<file path="src/rtl/alu_core.sv">
// Registered 16-operation ALU: operands are zero-extended to 2N bits and the
// selected result is captured on every rising clock edge (latency 1, throughput 1).
module alu_core #(
    parameter int N = 4
) (
    input  logic             clk,
    input  logic             reset,
    input  logic [3:0]       op_code,
    input  logic [N-1:0]     inp1,
    input  logic [N-1:0]     inp2,
    output logic [2*N-1:0]   outp
);

    localparam int W = 2 * N;
    localparam logic [W-1:0] ONE_W       = W'(1);
    localparam logic [W-1:0] SHIFT_LIMIT = W'(W);

    typedef enum logic [3:0] {
        OP_ADD  = 4'd0,
        OP_SUB  = 4'd1,
        OP_MUL  = 4'd2,
        OP_AND  = 4'd3,
        OP_OR   = 4'd4,
        OP_XOR  = 4'd5,
        OP_NAND = 4'd6,
        OP_NOR  = 4'd7,
        OP_XNOR = 4'd8,
        OP_NOTA = 4'd9,
        OP_SHL  = 4'd10,
        OP_SHR  = 4'd11,
        OP_INC  = 4'd12,
        OP_DEC  = 4'd13,
        OP_EQ   = 4'd14,
        OP_GT   = 4'd15
    } op_e;

    logic [W-1:0] a_ext;
    logic [W-1:0] b_ext;
    logic [W-1:0] result;
    logic         shift_oob;

    assign a_ext = {{N{1'b0}}, inp1};
    assign b_ext = {{N{1'b0}}, inp2};

    // Shift amounts of 2N or more would move every bit out, so force zero explicitly.
    assign shift_oob = (b_ext >= SHIFT_LIMIT);

    always_comb begin
        result = '0;
        case (op_e'(op_code))
            OP_ADD:  result = a_ext + b_ext;
            OP_SUB:  result = a_ext - b_ext;
            OP_MUL:  result = a_ext * b_ext;
            OP_AND:  result = a_ext & b_ext;
            OP_OR:   result = a_ext | b_ext;
            OP_XOR:  result = a_ext ^ b_ext;
            OP_NAND: result = {{N{1'b0}}, ~(inp1 & inp2)};
            OP_NOR:  result = {{N{1'b0}}, ~(inp1 | inp2)};
            OP_XNOR: result = {{N{1'b0}}, ~(inp1 ^ inp2)};
            OP_NOTA: result = {{N{1'b0}}, ~inp1};
            OP_SHL:  result = shift_oob ? '0 : (a_ext << inp2);
            OP_SHR:  result = shift_oob ? '0 : (a_ext >> inp2);
            OP_INC:  result = a_ext + ONE_W;
            OP_DEC:  result = a_ext - ONE_W;
            OP_EQ:   result = {{(W-1){1'b0}}, (inp1 == inp2)};
            OP_GT:   result = {{(W-1){1'b0}}, (inp1 > inp2)};
            default: result = '0;
        endcase
    end

    always_ff @(posedge clk) begin
        if (reset) begin
            outp <= '0;
        end else begin
            outp <= result;
        end
    end

endmodule

</file>
<file path="config.mk">
export PLATFORM = asap7
export DESIGN_NAME = alu_core
export DESIGN_NICKNAME = d
export VERILOG_FILES = /design/src/rtl/alu_core.sv
export SDC_FILE = /design/constraint.sdc
export NUM_CORES = 1
export LEC_CHECK = 0
export BUFFER_PORTS_ARGS = -buffer_cell BUFx2_ASAP7_75t_R
export CORE_ASPECT_RATIO = 0.6
export CORE_MARGIN = 1.2
export CORE_UTILIZATION = 49
export CORNER = WC
export CTS_CLUSTER_DIAMETER = 10
export DETAILED_ROUTE_END_ITERATION = 6
export PLACE_DENSITY = 0.78
export SLEW_MARGIN = 30
export SYNTH_ARGS = -nofsm -noshare
export SYNTH_HDL_FRONTEND = slang
export SYNTH_SLANG_ARGS = --single-unit
</file>
<file path="constraint.sdc">
# times in ps, capacitances in fF
create_clock -name clk -period 768 [get_ports clk]
set_input_delay 153.6 -clock clk [delete_from_list [all_inputs] [get_ports clk]]
set_output_delay 153.6 -clock clk [all_outputs]
set_load 2 [all_outputs]
</file>
==> results.cfg, run 1 <==
[outcome]
status = finished clean

[power]
finalPower_uw = 54.4
power_density_mw_per_mm2 = 1600
leakage_nw = 375
ir_worst_vdd_mv = 1.03

[timing]
setup_violations = 0
final_max_slew_viol_count = 0
slew_headroom_pct = 48.7
holdWs_ps = 142
grt_setup_unrepaired = no
post-route-period-util_pct = 92.5
finalCriticalPeriod_ps = 710
final_hold_viol_count = 0
max_freq_ghz = 1.41
setup_tns_ps = 0
worst_slew_pin_slew_ps = 164

[yosys]
synth_compound_area_share_pct = 33.0
synth_area_per_cell_um2 = 0.107
synth-adder-area-share_pct = 5.65
synth_comb_area_leader = simple AND/OR/NAND/NOR gates
ys.warnings.count = 1
synth_simple_gate_area_share_pct = 35.8
synth_xor_area_share_pct = 8.57
yosysSeqAreaShare_pct = 7.30
syn_area_um2 = 32.0
syn_nets = 319
synth-seq-cells = 8
synth_cell_types = 40
syn_inst = 300

[detailed_routing]
routedWlPerCell_um = 2.26
wirelength_um = 803
ant_nets = 0
post-route-drc-count = 0
vias = 2933
drtIter0Drc = 112
routed_via_density = 8.24
first_pass_iters = 4

[clocking]
post-cts-setup-buffer-count = 0
cts_tree = built
h-tree-depth = 1
clk_pin_slew_ps = 24
cts_made_buffers = 3
cts.sinks = 8
ctsResizeCount = 0
clock-root-buffer = BUFx2
holdBufCountCts = 0
max-clock-path-buffers = 2

[critical_path]
cp_data_arrival_time_ps = 758
path_max_fanout = 6
crit_slowest_cell = FAx1
critical-path-top-delay-family = adder cells
crit_path_end_kind = flop
slowest_delay_ps = 131
crit_type = in2reg
worst-path-buf-inv = 2
path_cells = BUFx2, NAND2x1, XNOR2x2, XNOR2x2, FAx1, INVx1, FAx1, OA21x2, AND5x1, AOI21x1, OR4x1
start_kind = primary input
cp.required_ps = 816

[finish]
final-seq-area_um2 = 2.33
diodes = 0
fillers = 354
multi_input_area_um2 = 26.5
layout-drive-gt1-share_pct = 39.7
final_cells = 356
regMostFlops = outp
largest_reg_flops = 8
fin_nets = 333
reg.largest.list = outp: 8 flops
synthToLayoutAreaGrowth_pct = 6.02

[global_routing]
grt_use_total_pct = 8.79
grt_pass1_wl_um = 1290
grt_max_degree = 25
gr-total-overflow = 0
grt_pass1_vias = 2571

[floorplan]
io_pins = 22
die_area_um2 = 111
die-height_um = 8.66
die_w_um = 12.8
fp-row-count = 22
initial_core_util_pct = 51.9
coreArea_um2 = 61.6

[placement]
detailed_place_hpwl_um = 631
io_buffers = 21
dp_cells = 353
gp_congestion = 0.609

[run]
maxCapViolCount = 0

[worst_hold_path]
hold_path_class = in2reg
-- stage by stage --
step           cell area [um^2]  setup slack [ps]  utilization [%]
6_report                   33.9              57.8             55.0
5_1_grt                    33.9              32.8             55.0
4_1_cts                    33.9              62.8             55.0
3_5_place_dp               33.7              4.43             54.7
3_3_place_gp               33.7              18.0             54.7
2_1_floorplan              32.0            -0.560                -
-- area by class of cell --
class | count | share of cell area (%)
clock buffers | 3 | 0.645
multi-input cells | 242 | 78.2
well taps | 44 | 3.78
repair buffers | 32 | 6.92
inverters | 27 | 3.53
flip-flops and latches | 8 | 6.88
-- logic make-up after synthesis --
logic type               count (synthesis)
buffers and inverters                   50
AO/OA/AOI/OAI                           91
AND/OR/NAND/NOR                        123
adder cells (fa/ha/maj)                 11
XOR/XNOR                                17
flip-flops                               8
-- cells in the final DEF, fill, tap and decap left out, drive strengths merged, types with 6 or more instances in the layout --
cell type  instances
XNOR2             15
OR2                9
OA211             10
AO21              26
AND3              16
OR4                8
MAJ                6
OR3               25
NOR2              11
DFFHQN             8
AOI21              8
AND2              18
BUF               35
INV               27
NAND2             23
OA21              15
-- where the power goes --
group | switching [mW] | total (mW) | internal (mW) | leakage (nW)
Combinational | 0.0195 | 0.0371 | 0.0172 | 351
Clock | 0.00331 | 0.00642 | 0.00310 | 2.83
Sequential | 0.000164 | 0.0109 | 0.0107 | 21.4
Total | 0.0230 | 0.0544 | 0.0310 | 375
-- synth_stat cells --
| master | number | area, um^2 |
|---|---|---|
| BUFx2 | 18 | 1.31 |
| MAJx2 | 6 | 0.787 |
| OR5x1 | 2 | 0.233 |
| AO222x2 | 1 | 0.175 |
| AOI22x1 | 1 | 0.146 |
| AOI21x1 | 8 | 0.933 |
| OAI21x1 | 4 | 0.467 |
| XNOR2x2 | 14 | 2.25 |
| NAND3x1 | 1 | 0.160 |
| OA31x2 | 1 | 0.219 |
| AND2x2 | 17 | 1.49 |
| AO32x1 | 3 | 0.350 |
| AO21x1 | 26 | 2.27 |
| OR2x2 | 9 | 0.787 |
| OA33x2 | 4 | 0.583 |
| AO33x2 | 2 | 0.292 |
| NOR3x1 | 3 | 0.481 |
| AO22x1 | 3 | 0.394 |
| BUFx6f | 3 | 0.437 |
| OA222x2 | 1 | 0.175 |
| FAx1 | 5 | 1.02 |
| BUFx3 | 2 | 0.175 |
| AND5x1 | 3 | 0.350 |
| OA22x2 | 5 | 0.729 |
| XNOR2x1 | 1 | 0.175 |
| OAI22x1 | 4 | 0.583 |
| AND2x4 | 1 | 0.146 |
| OR3x1 | 25 | 2.19 |
| NOR2x1 | 11 | 0.962 |
| AND3x1 | 16 | 1.40 |
| NAND2x1 | 23 | 2.01 |
| DFFHQNx1 | 8 | 2.33 |
| XOR2x2 | 2 | 0.321 |
| OA211x2 | 10 | 1.17 |
| AND4x1 | 4 | 0.408 |
| AOI211x1 | 3 | 0.525 |
| OA21x2 | 15 | 1.53 |
| OR4x1 | 8 | 0.816 |
| INVx1 | 26 | 1.14 |
| INVx2 | 1 | 0.0583 |
-- worst paths after layout --
kind	startpoint	end	slack, ps	cells past startpoint
worst max-delay path	inp2[1]	outp[3]	58	11
worst min-delay path	reset	outp[2]	142	2
-- metal layers --
metal  vias to the layer above  GRT usage (%)  wire length, um
M7                           -              0                0
M6                           0              0                0
M5                           0           1.30                8
M4                          11           3.66              144
M3                         253           14.2              328
M2                        1568           23.8              321
M1                        1101              -                -
Note: power is estimated with default switching activity, not from simulation.
==> inputs of run 2 (changes only) <==
Settings changed: BUFFER_PORTS_ARGS -buffer_cell BUFx2_ASAP7_75t_R to not set, CORE_ASPECT_RATIO 0.6 to 0.7, DONT_BUFFER_PORTS set to 1, PLACE_DENSITY 0.78 to 0.75.
==> results.cfg, run 2 (synthesis gave the netlist of run 1 again) <==
[detailed_routing]
dr_wl_m4_um = 147
first_pass_iters = 4
routed_via_density = 8.51
routedWlPerCell_um = 2.30
ant_nets = 0
m3_length_um = 303
vias = 2790
wl_m2_um = 289
drtIter0Drc = 93
wirelength_um = 753
post-route-drc-count = 0

[floorplan]
die_area_um2 = 110
die_w_um = 12.1
initial_core_util_pct = 51.3
fp-row-count = 24
io_pins = 22
die-height_um = 9.16
coreArea_um2 = 62.3

[placement]
detailed_place_hpwl_um = 584
place_area_um2 = 31.4
io_buffers = 0
gp_congestion = 0.617

[clocking]
max-clock-path-buffers = 2
h-tree-depth = 1
holdBufCountCts = 0
cts.sinks = 8
cts_tree = built
ctsResizeCount = 0
clk_pin_slew_ps = 22
clock-root-buffer = BUFx2
post-cts-setup-buffer-count = 0
cts_made_buffers = 3

[power]
ir_worst_vdd_mv = 0.571
finalPower_uw = 47.1
leakage_nw = 337
power_density_mw_per_mm2 = 1490

[run]
maxCapViolCount = 0

[timing]
worst_slew_pin_slew_ps = 154
finalCriticalPeriod_ps = 668
final_max_slew_viol_count = 0
setup_violations = 0
max_freq_ghz = 1.50
post-route-period-util_pct = 87.0
final_hold_viol_count = 0
grt_setup_unrepaired = no
slew_headroom_pct = 51.9
setup_tns_ps = 0

[critical_path]
slowest_delay_ps = 131
start_kind = primary input
cp_data_arrival_time_ps = 715
cp.required_ps = 815
path_cells = NAND2x1, XNOR2x2, XNOR2x2, FAx1, INVx1, FAx1, OA21x2, AND5x1, AOI21x1, OR4x1
path_max_fanout = 24
crit_path_end_kind = flop
crit_slowest_cell = FAx1
crit_type = in2reg

[global_routing]
grt_pass1_vias = 2331
grt_max_degree = 26
gr-total-overflow = 0
grt_pass1_wl_um = 1190
grt_use_total_pct = 8.03

[finish]
fillers = 332
diodes = 0
regMostFlops = outp
final_cell_mix = INVx1, AO21x1, OR3x1
largest_reg_flops = 8
reg.largest.list = outp: 8 flops
synthToLayoutAreaGrowth_pct = -0.958
finish.instance_area_um2 = 31.7
layout-drive-gt1-share_pct = 32.9
fin_nets = 301

[outcome]
status = finished clean

[worst_hold_path]
hold_path_class = in2reg
run 2: cell count changes in the layout (fill, tap and decap cells not counted), sizes merged:
cell,previous run,this run
BUF,35,3
run 2: power by group:
part / internal (mW) / switching (mW)
clock network: 0.00309 / 0.00296
registers: 0.0107 / 0.000169
logic: 0.0153 / 0.0145
run 2: worst max-delay path, delay by kind of cell:
kind / cells / cell delay (ps)
adder cells (fa/ha/maj): 2 / 219
XOR/XNOR: 2 / 101
AO/OA/AOI/OAI: 2 / 66
buffers and inverters: 1 / 41
AND/OR/NAND/NOR: 3 / 132
run 2: worst paths after layout:
kind	end	start	slack [ps]	cells after the start
worst max-delay path	outp[3]	inp2[1]	100	10
worst min-delay path	outp[2]	reset	86	1
run 2: stage by stage:
| stage | utilization [%] | std cells | setup WS [ps] | hold slack, ps |
|---|---|---|---|---|
| after floorplan | - | 300 | -0.560 | 192 |
| after global placement | 50.5 | 325 | 56.8 | 147 |
| after detailed placement | 50.5 | 325 | 45.2 | 147 |
| after CTS | 50.8 | 328 | 103 | 85.4 |
| after global routing | 50.8 | 328 | 80.8 | 81.7 |
| final | 50.8 | 328 | 99.8 | 85.6 |
run 2: final cells by class:
type	instances	area, um^2	share of cell area [%]
Multi-Input combinational cell	242	26.5	83.7
Sequential cell	8	2.33	7.37
Tap cell	48	1.40	4.42
Inverter	27	1.20	3.78
Clock buffer	3	0.219	0.691
run 2: per-layer routing:
| layer | track usage [%] | vias up | share of wire, % |
|---|---|---|---|
| M2 | 21.6 | 1465 | 38 |
| M1 | - | 1036 | - |
| M3 | 13.2 | 276 | 40 |
| M4 | 3.06 | 13 | 20 |
| M6 | 0 | 0 | 0 |
| M7 | 0 | - | 0 |
| M5 | 1.22 | 0 | 1.6 |
